<file path="config.mk">
export PLATFORM = asap7
export DESIGN_NAME = subframe_encoder
export DESIGN_NICKNAME = d
export VERILOG_FILES = /design/src/rtl/subframe_encoder.sv
export SDC_FILE = /design/constraint.sdc
export NUM_CORES = 1
export LEC_CHECK = 0
export ABC_AREA = 1
export BUFFER_PORTS_ARGS = -buffer_cell BUFx2_ASAP7_75t_R
export CORE_ASPECT_RATIO = 2
export CORE_MARGIN = 2
export CORE_UTILIZATION = 50
export CORNER = BC
export DETAILED_ROUTE_END_ITERATION = 6
export GPL_ROUTABILITY_DRIVEN = 0
export PLACE_DENSITY = 0.69
export SYNTH_ARGS = -nofsm -noshare
export SYNTH_HDL_FRONTEND = slang
export SYNTH_SLANG_ARGS = --single-unit
</file>
<file path="constraint.sdc">
# times in ps, capacitances in fF
create_clock -name iClock -period 1155 [get_ports iClock]
set_clock_uncertainty 15 [all_clocks]
set_input_delay 0 -clock iClock [delete_from_list [all_inputs] [get_ports iClock]]
set_output_delay 0 -clock iClock [all_outputs]
set_load 10 [all_outputs]
</file>
<file path="src/rtl/subframe_encoder.sv">
// FLAC subframe packer: VERBATIM or FIXED (order 0..2) with one Rice partition, emitted as
// big-endian 16-bit RAM words. Define SUBFRAME_ENCODER_STATS_EN to add the oBitCount output.
module subframe_encoder #(
    parameter int unsigned ACC_W = 32
) (
    input  logic        iClock,
    input  logic        iReset,
    input  logic        iEnable,
    input  logic        iStart,
    input  logic [15:0] iBlockSize,
    input  logic        iMode,
    input  logic [1:0]  iOrder,
    input  logic [3:0]  iRiceParam,
    input  logic        iUpperBits,
    input  logic [7:0]  iPrevByte,
    input  logic [15:0] iStartAddress,
    input  logic [15:0] iSample,
    input  logic        iSampleValid,
    output logic        oSampleReady,
    output logic        oWriteEnable,
    output logic [15:0] oWriteAddr,
    output logic [15:0] oWriteData,
    output logic        oFrameDone,
    output logic [15:0] oEndAddress,
    output logic [4:0]  oEndBits
`ifdef SUBFRAME_ENCODER_STATS_EN
    ,
    output logic [23:0] oBitCount
`endif
);

    localparam int unsigned CW = $clog2(ACC_W + 1);
    localparam logic [CW-1:0] WORD_BITS = CW'(16);
    localparam logic [CW-1:0] READY_MAX = CW'(ACC_W - 19);

    localparam logic [3:0] ST_IDLE   = 4'd0;
    localparam logic [3:0] ST_HEADER = 4'd1;
    localparam logic [3:0] ST_VERB   = 4'd2;
    localparam logic [3:0] ST_WARM   = 4'd3;
    localparam logic [3:0] ST_CODING = 4'd4;
    localparam logic [3:0] ST_RESID  = 4'd5;
    localparam logic [3:0] ST_UNARY  = 4'd6;
    localparam logic [3:0] ST_FLUSH  = 4'd7;
    localparam logic [3:0] ST_DONE   = 4'd8;

    logic [3:0]       state_q, state_d;
    logic [ACC_W-1:0] acc_q, acc_d;
    logic [CW-1:0]    cnt_q, cnt_d;
    logic [15:0]      addr_q, addr_d;
    logic             verbatim_q, verbatim_d;
    logic [1:0]       order_q, order_d;
    logic [3:0]       k_q, k_d;
    logic [15:0]      block_q, block_d;
    logic [15:0]      rem_q, rem_d;
    logic [15:0]      x1_q, x1_d;
    logic [15:0]      x2_q, x2_d;
    logic [18:0]      qrem_q, qrem_d;
    logic [15:0]      term_q, term_d;
    logic             we_q, we_d;
    logic [15:0]      wdata_q, wdata_d;
    logic [15:0]      waddr_q, waddr_d;
    logic             done_q, done_d;
    logic [15:0]      end_addr_q, end_addr_d;
    logic [4:0]       end_bits_q, end_bits_d;

    logic             emit;
    logic [CW-1:0]    cnt_mid;
    logic [ACC_W-1:0] acc_mid;
    logic [ACC_W-1:0] placed;
    logic             push_en;
    logic [4:0]       push_len;
    logic [15:0]      push_val;
    logic             load;
    logic             pad;
    logic             ready;
    logic             accept;
    logic [15:0]      warm_cnt;

    logic signed [17:0] x_ext, x1_ext, x2_ext, resid;
    logic [18:0]      r2, u, q_val, low_mask;
    logic [15:0]      term_val;
    logic             fits;
    logic [4:0]       single_len;
    logic             ufits;
    logic [4:0]       zrun;
    logic [7:0]       header_byte;

    assign ready = ((state_q == ST_VERB) || (state_q == ST_WARM) || (state_q == ST_RESID)) &&
                   (cnt_q <= READY_MAX);
    assign accept = iSampleValid && ready;
    assign warm_cnt = (block_q < {14'd0, order_q}) ? block_q : {14'd0, order_q};
    assign header_byte = verbatim_q ? 8'b0_000001_0 : {1'b0, 3'b001, 1'b0, order_q, 1'b0};

    // Residual and zigzag mapping; -2r-1 is the bitwise complement of 2r.
    always_comb begin
        x_ext  = {{2{iSample[15]}}, iSample};
        x1_ext = {{2{x1_q[15]}}, x1_q};
        x2_ext = {{2{x2_q[15]}}, x2_q};
        case (order_q)
            2'd1:    resid = x_ext - x1_ext;
            2'd2:    resid = x_ext - (x1_ext <<< 1) + x2_ext;
            default: resid = x_ext;
        endcase
        r2         = {resid, 1'b0};
        u          = resid[17] ? ~r2 : r2;
        q_val      = u >> k_q;
        low_mask   = (19'd1 << k_q) - 19'd1;
        term_val   = 16'((19'd1 << k_q) | (u & low_mask));
        fits       = ({1'b0, q_val} + 20'(k_q) + 20'd1) <= 20'd16;
        single_len = q_val[4:0] + {1'b0, k_q} + 5'd1;
        ufits      = ({1'b0, qrem_q} + 20'(k_q) + 20'd1) <= 20'd16;
        zrun       = (qrem_q >= 19'd16) ? 5'd16 : qrem_q[4:0];
    end

    always_comb begin
        state_d    = state_q;
        addr_d     = addr_q;
        verbatim_d = verbatim_q;
        order_d    = order_q;
        k_d        = k_q;
        block_d    = block_q;
        rem_d      = rem_q;
        x1_d       = x1_q;
        x2_d       = x2_q;
        qrem_d     = qrem_q;
        term_d     = term_q;
        we_d       = 1'b0;
        wdata_d    = wdata_q;
        waddr_d    = waddr_q;
        done_d     = 1'b0;
        end_addr_d = end_addr_q;
        end_bits_d = end_bits_q;
        push_en    = 1'b0;
        push_len   = 5'd0;
        push_val   = 16'd0;
        load       = 1'b0;
        pad        = 1'b0;

        emit    = (cnt_q >= WORD_BITS);
        cnt_mid = emit ? (cnt_q - WORD_BITS) : cnt_q;
        acc_mid = emit ? (acc_q << 16) : acc_q;
        if (emit) begin
            we_d    = 1'b1;
            wdata_d = acc_q[ACC_W-1 -: 16];
            waddr_d = addr_q;
            addr_d  = addr_q + 16'd1;
        end

        unique case (state_q)
            ST_IDLE: begin
                if (iStart) begin
                    load       = 1'b1;
                    verbatim_d = ~iMode || (iOrder == 2'd3);
                    order_d    = (~iMode || (iOrder == 2'd3)) ? 2'd0 : iOrder;
                    k_d        = iRiceParam;
                    block_d    = iBlockSize;
                    addr_d     = iStartAddress;
                    state_d    = ST_HEADER;
                end
            end
            ST_HEADER: begin
                push_en  = 1'b1;
                push_len = 5'd8;
                push_val = {8'd0, header_byte};
                if (verbatim_q) begin
                    rem_d   = block_q;
                    state_d = ST_VERB;
                end else if (warm_cnt != 16'd0) begin
                    rem_d   = warm_cnt;
                    state_d = ST_WARM;
                end else begin
                    state_d = ST_CODING;
                end
            end
            ST_VERB: begin
                if (accept) begin
                    push_en  = 1'b1;
                    push_len = 5'd16;
                    push_val = iSample;
                    rem_d    = rem_q - 16'd1;
                    if (rem_q <= 16'd1) state_d = ST_FLUSH;
                end
            end
            ST_WARM: begin
                if (accept) begin
                    push_en  = 1'b1;
                    push_len = 5'd16;
                    push_val = iSample;
                    x1_d     = iSample;
                    x2_d     = x1_q;
                    rem_d    = rem_q - 16'd1;
                    if (rem_q <= 16'd1) state_d = ST_CODING;
                end
            end
            ST_CODING: begin
                push_en  = 1'b1;
                push_len = 5'd10;
                push_val = {12'd0, k_q};
                rem_d    = block_q - warm_cnt;
                state_d  = (block_q == warm_cnt) ? ST_FLUSH : ST_RESID;
            end
            ST_RESID: begin
                if (accept) begin
                    x1_d  = iSample;
                    x2_d  = x1_q;
                    rem_d = rem_q - 16'd1;
                    if (fits) begin
                        push_en  = 1'b1;
                        push_len = single_len;
                        push_val = term_val;
                        if (rem_q <= 16'd1) state_d = ST_FLUSH;
                    end else begin
                        qrem_d  = q_val;
                        term_d  = term_val;
                        state_d = ST_UNARY;
                    end
                end
            end
            ST_UNARY: begin
                push_en = 1'b1;
                if (ufits) begin
                    push_len = qrem_q[4:0] + {1'b0, k_q} + 5'd1;
                    push_val = term_q;
                    state_d  = (rem_q == 16'd0) ? ST_FLUSH : ST_RESID;
                end else begin
                    push_len = zrun;
                    qrem_d   = qrem_q - {14'd0, zrun};
                end
            end
            ST_FLUSH: begin
                if (!emit) begin
                    state_d = ST_DONE;
                    if (cnt_q != '0) begin
                        pad        = 1'b1;
                        we_d       = 1'b1;
                        wdata_d    = acc_q[ACC_W-1 -: 16];
                        waddr_d    = addr_q;
                        addr_d     = addr_q + 16'd1;
                        end_addr_d = addr_q;
                        end_bits_d = cnt_q[4:0];
                    end else begin
                        end_addr_d = addr_q - 16'd1;
                        end_bits_d = 5'd16;
                    end
                end
            end
            ST_DONE: begin
                done_d  = 1'b1;
                state_d = ST_IDLE;
            end
            default: state_d = ST_IDLE;
        endcase

        // Left-justify the push within 16 bits, then drop it just below the valid bits.
        placed = {16'(push_val << (5'd16 - push_len)), {(ACC_W - 16){1'b0}}} >> cnt_mid;

        if (load) begin
            acc_d = iUpperBits ? '0 : {iPrevByte, {(ACC_W - 8){1'b0}}};
            cnt_d = iUpperBits ? '0 : CW'(8);
        end else if (pad) begin
            acc_d = '0;
            cnt_d = '0;
        end else if (push_en) begin
            acc_d = acc_mid | placed;
            cnt_d = cnt_mid + CW'(push_len);
        end else begin
            acc_d = acc_mid;
            cnt_d = cnt_mid;
        end
    end

    always_ff @(posedge iClock) begin
        if (iReset) begin
            state_q    <= ST_IDLE;
            acc_q      <= '0;
            cnt_q      <= '0;
            addr_q     <= 16'd0;
            verbatim_q <= 1'b0;
            order_q    <= 2'd0;
            k_q        <= 4'd0;
            block_q    <= 16'd0;
            rem_q      <= 16'd0;
            x1_q       <= 16'd0;
            x2_q       <= 16'd0;
            qrem_q     <= 19'd0;
            term_q     <= 16'd0;
            we_q       <= 1'b0;
            wdata_q    <= 16'd0;
            waddr_q    <= 16'd0;
            done_q     <= 1'b0;
            end_addr_q <= 16'd0;
            end_bits_q <= 5'd0;
        end else if (iEnable) begin
            state_q    <= state_d;
            acc_q      <= acc_d;
            cnt_q      <= cnt_d;
            addr_q     <= addr_d;
            verbatim_q <= verbatim_d;
            order_q    <= order_d;
            k_q        <= k_d;
            block_q    <= block_d;
            rem_q      <= rem_d;
            x1_q       <= x1_d;
            x2_q       <= x2_d;
            qrem_q     <= qrem_d;
            term_q     <= term_d;
            we_q       <= we_d;
            wdata_q    <= wdata_d;
            waddr_q    <= waddr_d;
            done_q     <= done_d;
            end_addr_q <= end_addr_d;
            end_bits_q <= end_bits_d;
        end else begin
            // Strobes must not repeat while the pipeline is held.
            we_q   <= 1'b0;
            done_q <= 1'b0;
        end
    end

`ifdef SUBFRAME_ENCODER_STATS_EN
    logic [23:0] bit_count_q;

    always_ff @(posedge iClock) begin
        if (iReset) begin
            bit_count_q <= 24'd0;
        end else if (iEnable) begin
            if (load) begin
                bit_count_q <= 24'd0;
            end else if (push_en) begin
                bit_count_q <= bit_count_q + 24'(push_len);
            end
        end
    end

    assign oBitCount = bit_count_q;
`endif

    assign oSampleReady = ready;
    assign oWriteEnable = we_q;
    assign oWriteAddr   = waddr_q;
    assign oWriteData   = wdata_q;
    assign oFrameDone   = done_q;
    assign oEndAddress  = end_addr_q;
    assign oEndBits     = end_bits_q;

endmodule
</file>
==> results of run 1 <==
[critical path, delay by kind of cell, from the launching register on]
kind,cells,cell delay (ps)
compound gates,14,237
simple gates,20,375
flops,1,55
fa+ha+maj,4,162
buf+inv,6,121
xor+xnor,2,86
[layout make-up]
cell class                 count  area, um^2  area share
multi-input combinational   2122         229       0.639
sequential                   219        63.9       0.178
inverter                     368        16.3      0.0454
clock inverter                 4        1.06     0.00297
tap                          264        7.70      0.0215
clock buffer                  17        4.43      0.0124
timing repair buffer         490        36.0       0.101
[sequential cells by signal, summed over array words and instances, names as in the netlist, 2 cells and up]
| name | flops |
|---|---|
| x2_q | 16 |
| oEndBits | 5 |
| state_q | 4 |
| cnt_q | 6 |
| oWriteAddr | 16 |
| x1_q | 16 |
| k_q | 4 |
| qrem_q | 19 |
| acc_q | 32 |
| term_q | 16 |
| addr_q | 16 |
| rem_q | 16 |
| order_q | 2 |
| oEndAddress | 16 |
| block_q | 16 |
| oWriteData | 16 |
[logic make-up (layout without fill, tap and decap cells)]
kind of cell,after synthesis,after routing,share of synthesized area
and+or+nand+nor,911,911,0.266
AOI/OAI and AO/OA,1105,1105,0.387
buffers and inverters,536,879,0.0925
adders and majority gates,30,30,0.0181
DFF,219,219,0.198
xor gates and xnor gates,76,76,0.0379
[per-stage QoR]
| step | hold WS, ps | power, mW |
|---|---|---|
| final | 4.96 | 1.53 |
| after detailed placement | 2.30 | 1.27 |
| after floorplan | -10.4 | 1.18 |
| after CTS | 0.295 | 1.52 |
| after global routing | 1.66 | 1.57 |
| after global placement | 2.18 | 1.26 |
[Yosys cell counts (12+ instances only)]
library cell    n
OR2x2          13
OAI21x1       272
AO221x1        16
BUFx3          20
AND3x1         98
NOR3x1         12
AND2x2        101
DFFHQNx1      219
NAND3x1        42
OA21x2        207
INVx1         359
FAx1           26
NAND2x1       329
AO21x1        154
BUFx2         134
AO32x1         26
NOR2x1        255
AOI221x1       27
AND4x1         14
XOR2x2         56
AOI21x1       310
OA211x2        72
NAND2x2        13
XNOR2x2        17
[power by group]
part	switching (mW)	internal (mW)
logic	0.566	0.364
registers	0.0398	0.333
clock network	0.112	0.110
total	0.719	0.807
[metal layers]
metal,vias to the layer above,part of all wire
M2,14300,0.29
M5,6,0.048
M6,6,0.00012
M3,1250,0.59
M7,-,0.0037
M4,181,0.067
M1,10300,-
[final timing paths]
kind / end / slack, ps
worst min-delay path: block_q[9] / 5
worst max-delay path: acc_q[23] / 67
worst max register to register: acc_q[23] / 67
worst min register to register: term_q[3] / 21
==> flow_metrics.env, run 1 <==
export IMPL_status="complete, no violations"
export IMPL_setup_slack_ps=66.7
export IMPL_clock_sinks=219
export IMPL_hold_class="input pin to flip-flop"
export IMPL_io_pins=125
export IMPL_dp_slack_ps=85.6
export IMPL_drc=0
export IMPL_syn_num_nets=2972
export IMPL_cts_buffers_inserted=13
export IMPL_grt_setup_unrepaired="no"
export IMPL_layout_drive_gt1_share=0.315
export IMPL_required_ps=1188
export IMPL_dpl_cell_count=3118
export IMPL_hp_start="iBlockSize[9]"
export IMPL_r2r_cells=46
export IMPL_fmax_mhz=919
export IMPL_grtUsagem4=0.0117
export IMPL_areaGrowthSynthToFinish_pct=11.1
export IMPL_ys_seq_area_frac=0.198
export IMPL_clock_latency_ps=66
export IMPL_synth_seq_cells=219
export IMPL_stdcell_count=3484
export IMPL_max_vdd_ir_drop_v=0.00193
export IMPL_place_area_um2=328
export IMPL_die_area_um2=877
export IMPL_busiest_layer="M3"
export IMPL_min_period_ps=1088
export IMPL_finalNetCount=3309
export IMPL_tns_ps=0
export IMPL_cp_slowest_cell="FAx1"
export IMPL_synthCells=2877
export IMPL_fin_util=0.563
export IMPL_mostFrequentLayoutCell="BUFx2"
export IMPL_initial_utilization=0.507
export IMPL_grt_max_degree=80
export IMPL_synth_top_cell_area_share=0.198
export IMPL_grt_pass1_wl_um=13000
export IMPL_grt_overflow=0
export IMPL_hold_path_depth=8
export IMPL_m3_usage=0.285
export IMPL_ctsHoldBuffers=345
export IMPL_synth_avg_cell_area_um2=0.112
export IMPL_vias=26000
export IMPL_use_m2=0.196
export IMPL_h_tree_depth=1
export IMPL_cts_repair_resized=0
export IMPL_postLayoutCellArea_um2=358
export IMPL_critPathCaptureType="flip-flop"
export IMPL_insertedDiodeCount=0
export IMPL_postSynth_asyncResetShare=0
export IMPL_num_rows=132
export IMPL_period_share=0.942
export IMPL_cts_setup_buffers=0
export IMPL_drv_cap=0
export IMPL_wl_m4_um=559
export IMPL_cts_root_buf="BUFx8"
export IMPL_drt_initial_drc_count=375
export IMPL_wl_um=8390
export IMPL_final_cell_mix="BUFx2 (471), INVx1 (358), NAND2x1 (329), AOI21x1 (310), OAI21x1 (272)"
export IMPL_drt_first_pass_iters=4
export IMPL_fp_dieH_um=39.9
export IMPL_crit_arrival_ps=1122
export IMPL_cp_start_kind="flip-flop"
export IMPL_numPortBuffers=124
export IMPL_yosys_warnings=1
export IMPL_ant_nets=0
export IMPL_grt_pass1_vias=24800
export IMPL_hold_viol=0
export IMPL_ys_flop_type="DFFHQNx1"
export IMPL_wl_m2_um=2430
export IMPL_max_stage_delay_ps=71
export IMPL_crit_fanout=21
export IMPL_max_slew_worst_pin_slew_ps=235
export IMPL_yosysUniqueCellTypes=43
export IMPL_m3_length_um=4960
export IMPL_r2r_start="x1_q[1]"
export IMPL_path_common_cell="AOI21x1"
export IMPL_synth_area_leaders="DFFHQNx1 (20%), AOI21x1 (11%), OAI21x1 (9.8%), NAND2x1 (8.9%), NOR2x1 (6.9%)"
export IMPL_grtUsageTotal=0.112
export IMPL_core_area_um2=637
export IMPL_slew_violations=0
export IMPL_yosysTopAreaCell="DFFHQNx1"
export IMPL_finalSetupViolations=0
export IMPL_critPathLaunch="x1_q[1]"
export IMPL_clkTransAtPathRegs_ps=19
export IMPL_wl_per_cell_um=2.41
export IMPL_vias_per_cell=7.46
export IMPL_cts_tree="built"
export IMPL_clk_path_buf_depth=3
export IMPL_power_density_nw_per_um2=4260
export IMPL_die_x_um=22.0
export IMPL_nFillCells=3401
export IMPL_worstSetupPathType="flip-flop to flip-flop"
export IMPL_syn_area_um2=323
export IMPL_hpwl_um=6610
export IMPL_slew_headroom=0.266
export IMPL_p_leak_nw=234
Note: power is estimated with default switching activity, not from simulation.
==> run 2, diff against run 1 <==
==> constraint.sdc (replaced) <==
# times in ps, capacitances in fF
create_clock -name iClock -period 1320 [get_ports iClock]
set_clock_uncertainty 15 [all_clocks]
set_input_delay 0 -clock iClock [delete_from_list [all_inputs] [get_ports iClock]]
set_output_delay 0 -clock iClock [all_outputs]
set_load 10 [all_outputs]
==> run 2 against run 1 <==
Effect of this change:
- count of clock-buffer cells in the layout down 1
- fmax down 4.0%
- setup slack better by 120 ps
- worst hold slack worse by 1.5 ps
- critical path depth up 2
- first-iteration DRC count up 8.0%
- sequential share of layout area up 0.057 points
- flip-flop and latch count unchanged
- critical endpoint is now acc_q[25]
- via count up 1.1%
- register-to-register slack better by 120 ps
- non-clock buffer count down 10
- global-route usage up 0.11 points
==> flow_metrics.env, run 2 (same netlist as run 1, synthesis figures left out) <==
export IMPL_cts_tree="built"
export IMPL_crit_arrival_ps=1180
export IMPL_dpl_cell_count=3113
export IMPL_areaGrowthSynthToFinish_pct=10.7
export IMPL_clk_path_buf_depth=3
export IMPL_core_area_um2=637
export IMPL_initial_utilization=0.507
export IMPL_worstSetupPathType="flip-flop to flip-flop"
export IMPL_tns_ps=0
export IMPL_cts_root_buf="BUFx8"
export IMPL_postLayoutCellArea_um2=357
export IMPL_slew_headroom=0.249
export IMPL_cp_top_family="simple AND/OR/NAND/NOR gates"
export IMPL_finalSetupViolations=0
export IMPL_fmax_mhz=882
export IMPL_stdcell_count=3473
export IMPL_clock_latency_ps=66
export IMPL_finalNetCount=3299
export IMPL_required_ps=1367
export IMPL_final_cell_mix="BUFx2 (465), INVx1 (358), NAND2x1 (329), AOI21x1 (310), OAI21x1 (272)"
export IMPL_grt_pass1_wl_um=13100
export IMPL_hpwl_um=6580
export IMPL_place_area_um2=328
export IMPL_insertedDiodeCount=0
export IMPL_vias=26300
export IMPL_max_vdd_ir_drop_v=0.00151
export IMPL_path_common_cell="AOI21x1"
export IMPL_mostFrequentLayoutCell="BUFx2"
export IMPL_grtUsageTotal=0.113
export IMPL_drv_cap=0
export IMPL_period_share=0.859
export IMPL_grt_pass1_vias=25300
export IMPL_wl_per_cell_um=2.43
export IMPL_cp_slowest_cell="FAx1"
export IMPL_crit_fanout=17
export IMPL_max_stage_delay_ps=72
export IMPL_power_density_nw_per_um2=3740
export IMPL_hold_viol=0
export IMPL_die_area_um2=877
export IMPL_clkTransAtPathRegs_ps=18
export IMPL_drc=0
export IMPL_grt_setup_unrepaired="no"
export IMPL_nFillCells=3429
export IMPL_vias_per_cell=7.57
export IMPL_drt_first_pass_iters=4
export IMPL_numPortBuffers=124
export IMPL_critPathBufInv=7
export IMPL_ant_nets=0
export IMPL_critPathCaptureType="flip-flop"
export IMPL_clock_sinks=219
export IMPL_reg_top3="acc_q: 32 flops, qrem_q: 19 flops"
export IMPL_grt_max_degree=83
export IMPL_cts_buffers_inserted=13
export IMPL_h_tree_depth=1
export IMPL_hold_class="input pin to flip-flop"
export IMPL_max_slew_worst_pin_slew_ps=240
export IMPL_die_x_um=22.0
export IMPL_drt_initial_drc_count=405
export IMPL_grt_overflow=0
export IMPL_min_period_ps=1134
export IMPL_num_rows=132
export IMPL_slew_violations=0
export IMPL_wl_um=8450
export IMPL_status="complete, no violations"
export IMPL_largest_reg_flops=32
export IMPL_io_pins=125
export IMPL_p_leak_nw=233
export IMPL_fp_dieH_um=39.9
export IMPL_cp_start_kind="flip-flop"
export IMPL_layout_drive_gt1_share=0.313
export IMPL_cts_repair_resized=0
export IMPL_largest_register="acc_q"
run 2: changes by cell type in the layout (fill, tap and decap cells not counted):
cell          before  now
INVx6              0    1
CKINVDCx5p33       1    0
BUFx12f            0    1
BUFx2            471  465
BUFx3             21   15
CKINVDCx6p67       1    0
INVx5              0    1
run 2: layer usage:
layer  GRT usage  up-vias  part of all wire  wire length [um]
M7       0.00276        -            0.0027                23
M6      0.000140        6           0.00035                 3
M5        0.0326       10             0.043               360
M4        0.0125      212             0.064               542
M3         0.291     1261              0.60              5080
M2         0.197    14500              0.29              2440
M1             -    10300                 -                 -
run 2: path summary, 6_finish.rpt:
path	from	end	slack, ps	depth (start not counted)
max reg2reg	x1_q[1]	acc_q[25]	186	48
max	x1_q[1]	acc_q[25]	186	48
min reg2reg	oWriteAddr[15]	oWriteAddr[15]	21	1
min	iEnable	oWriteEnable	3	4
run 2: cell type report:
| cell class | count | area (um^2) | share of cell area |
|---|---|---|---|
| inverters | 368 | 16.3 | 0.0455 |
| well taps | 264 | 7.70 | 0.0215 |
| clock buffers | 16 | 4.36 | 0.0122 |
| clock inverters | 4 | 0.612 | 0.00171 |
| flip-flops and latches | 219 | 63.9 | 0.179 |
| repair buffers | 480 | 35.4 | 0.0991 |
| multi-input cells | 2122 | 229 | 0.641 |
run 2: worst min-delay path, stage by stage:
cell    delay (ps)
BUFx2           10
BUFx2           45
OA21x2          27
AND3x1          11
run 2: power by group:
part | total (mW) | internal [mW] | switching [mW]
clock network | 0.195 | 0.0951 | 0.0994
logic | 0.814 | 0.318 | 0.495
registers | 0.327 | 0.291 | 0.0351
total | 1.33 | 0.705 | 0.630
run 2: timing repair:
action | CTS | global route
setup endpoints to repair | 0 | 0
endpoints found under the hold margin | 99 | 0
hold buffers | 340 | 0
setup buffers | 0 | 0
run 2: per-stage QoR:
step           hold WS, ps  worst slack (ps)  utilization  power (mW)
3_3_place_gp          2.20               188        0.514        1.10
6_report              3.45               186        0.561        1.33
3_5_place_dp          2.35               205        0.514        1.11
5_1_grt               2.18               146        0.561        1.37
2_1_floorplan        -10.4               378            -        1.03
4_1_cts              0.133               196        0.561        1.33
==> run 3, diff against run 2 <==
--- a/config.mk
+++ b/config.mk
@@ -13,7 +13,7 @@
 export CORNER = BC
 export DETAILED_ROUTE_END_ITERATION = 6
 export GPL_ROUTABILITY_DRIVEN = 0
-export PLACE_DENSITY = 0.69
+export PLACE_DENSITY = 0.72
 export SYNTH_ARGS = -nofsm -noshare
 export SYNTH_HDL_FRONTEND = slang
 export SYNTH_SLANG_ARGS = --single-unit
==> constraint.sdc (replaced) <==
# times in ps, capacitances in fF
create_clock -name iClock -period 920 [get_ports iClock]
set_clock_uncertainty 15 [all_clocks]
set_input_delay 0 -clock iClock [delete_from_list [all_inputs] [get_ports iClock]]
set_output_delay 0 -clock iClock [all_outputs]
set_load 10 [all_outputs]
==> run 3 against run 2 <==
Effect of this change:
- the flow now finishes with violations (setup timing)
- highest routed layer unchanged
- critical path type unchanged
- sequential power up 43%
- count of clock-buffer cells in the layout down 3
- register-to-register slack worse by 200 ps
- flip-flop and latch count unchanged
- largest cell class unchanged
- global-route usage up 0.082 points
==> flow_metrics.env, run 3 (same netlist as run 1, synthesis figures left out) <==
export IMPL_clock_power_share=0.132
export IMPL_switchingPower_uw=933
export IMPL_max_stage_delay_ps=44
export IMPL_grt_max_degree=86
export IMPL_intPower_mw=1.08
export IMPL_die_x_um=22.0
export IMPL_vias_per_cell=7.45
export IMPL_required_ps=953
export IMPL_whs_endpoint="acc_q[24]"
export IMPL_dpl_cell_count=3232
export IMPL_areaGrowthSynthToFinish_pct=16.3
export IMPL_rrSetupSlack_ps=-10
export IMPL_grt_pass1_wl_um=13200
export IMPL_fin_util=0.589
export IMPL_critPathCaptureType="flip-flop"
export IMPL_setup_slack_ps=-9.73
export IMPL_grt_pass1_vias=26000
export IMPL_hold_class="input pin to flip-flop"
export IMPL_status="finished, violations left"
export IMPL_period_share=1.01
export IMPL_path_common_cell="AOI21x1"
export IMPL_numPortBuffers=124
export IMPL_critPathBufInv=7
export IMPL_seqPwrFrac=0.232
export IMPL_cp_start_kind="flip-flop"
export IMPL_reg_top3="acc_q: 32 flops, qrem_q: 19 flops"
export IMPL_num_rows=132
export IMPL_r2r_start="x1_q[0]"
export IMPL_worstSetupPathType="flip-flop to flip-flop"
export IMPL_final_cell_mix="BUFx2 (473), INVx1 (355), NAND2x1 (327), AOI21x1 (310), OAI21x1 (272)"
export IMPL_dp_slack_ps=-3.37
export IMPL_clkTransAtPathRegs_ps=20
export IMPL_cts_buffers_inserted=13
export IMPL_wl_per_cell_um=2.36
export IMPL_grtUsageTotal=0.114
export IMPL_p_leak_nw=254
export IMPL_min_period_ps=930
export IMPL_clk_path_buf_depth=3
export IMPL_hpwl_um=6720
export IMPL_finalSetupViolations=12
export IMPL_finalNetCount=3478
export IMPL_max_vdd_ir_drop_v=0.00219
export IMPL_clock_latency_ps=65
export IMPL_drc=0
export IMPL_total_power_mw=2.02
export IMPL_crit_fanout=4
export IMPL_slew_headroom=0.183
export IMPL_clock_sinks=219
export IMPL_rr_endpoint="acc_q[7]"
export IMPL_slew_violations=0
export IMPL_max_slew_worst_pin_slew_ps=261
export IMPL_power_frac_comb=0.636
export IMPL_drt_initial_drc_count=368
export IMPL_r2r_cells=50
export IMPL_wl_um=8630
export IMPL_drv_cap=0
export IMPL_violations="setup timing"
export IMPL_die_area_um2=877
export IMPL_h_tree_depth=1
export IMPL_p_sw_frac=0.462
export IMPL_grt_setup_unrepaired="yes"
export IMPL_largest_reg_flops=32
export IMPL_power_density_nw_per_um2=5370
export IMPL_cp_top_family="simple AND/OR/NAND/NOR gates"
export IMPL_drt_first_pass_iters=4
export IMPL_mostFrequentLayoutCell="BUFx2"
export IMPL_cts_tree="built"
export IMPL_io_pins=125
export IMPL_hold_path_depth=9
export IMPL_largest_register="acc_q"
export IMPL_cts_root_buf="BUFx8"
export IMPL_fp_dieH_um=39.9
export IMPL_initial_utilization=0.507
export IMPL_insertedDiodeCount=0
export IMPL_hp_start="iPrevByte[0]"
export IMPL_vias=27200
export IMPL_cp_slowest_cell="FAx1"
export IMPL_hold_viol=0
export IMPL_core_area_um2=637
export IMPL_grt_overflow=0
export IMPL_layout_drive_gt1_share=0.354
export IMPL_stdcell_count=3652
export IMPL_fmax_mhz=1080
export IMPL_crit_arrival_ps=963
export IMPL_ant_nets=0
-- run 3: layout make-up --
type	count	area, um^2
fillers	3223	262
multi-input cells	2122	230
flip-flops and latches	219	63.9
repair buffers	659	52.4
inverters	368	16.3
well taps	264	7.70
clock buffers	13	3.73
clock inverters	7	1.56
-- run 3: worst max path at each step --
stage | from | endpoint | depth (start not counted)
after floorplan | x1_q[0] | acc_q[7] | 46
after global placement | x1_q[0] | acc_q[23] | 48
after detailed placement | x1_q[0] | acc_q[14] | 51
after global routing | x1_q[0] | acc_q[23] | 49
after CTS | x1_q[0] | acc_q[23] | 48
final | x1_q[0] | acc_q[7] | 50
-- run 3: worst register-to-register path: cells and delay by family (launching register included) --
kind	cells	stage delay [ps]
simple gates	21	337
compound gates	17	255
fa+ha+maj	4	123
buf+inv	7	113
flops	1	44
xor+xnor	1	26
-- run 3: routing by layer --
metal,GRT usage,vias up,wire [um]
M1,-,10600,-
M2,0.195,14900,2420
M3,0.296,1431,5220
M4,0.0119,203,578
M5,0.0355,4,401
M6,0,2,2
M7,0.000753,-,6
-- run 3: what timing repair did --
| action | 4_1_cts | 5_1_grt |
|---|---|---|
| endpoints found under the setup margin | 22 | 33 |
| hold endpoints to repair | 123 | 2 |
| hold buffers | 349 | 2 |
| gates resized for setup | 0 | 26 |
| pin swaps | 8 | 111 |
| setup buffers | 6 | 46 |
-- run 3: stage by stage --
| stage | TNS, ps | hold WS [ps] | area, um^2 |
|---|---|---|---|
| global route | -927 | 1.87 | 375 |
| global placement | 0 | 2.23 | 339 |
| finish | -67.2 | 2.29 | 375 |
| CTS | 0 | 0.0364 | 370 |
| floorplan | 0 | -10.4 | 323 |
| detailed placement | -12.3 | 2.30 | 339 |
-- run 3: power groups by stage --
stage	Clock, mW	Combinational [mW]	Sequential (mW)
floorplan	0	1.02	0.464
global placement	0	1.17	0.479
detailed placement	0	1.18	0.480
CTS	0.268	1.23	0.468
global route	0.277	1.32	0.470
finish	0.267	1.28	0.468
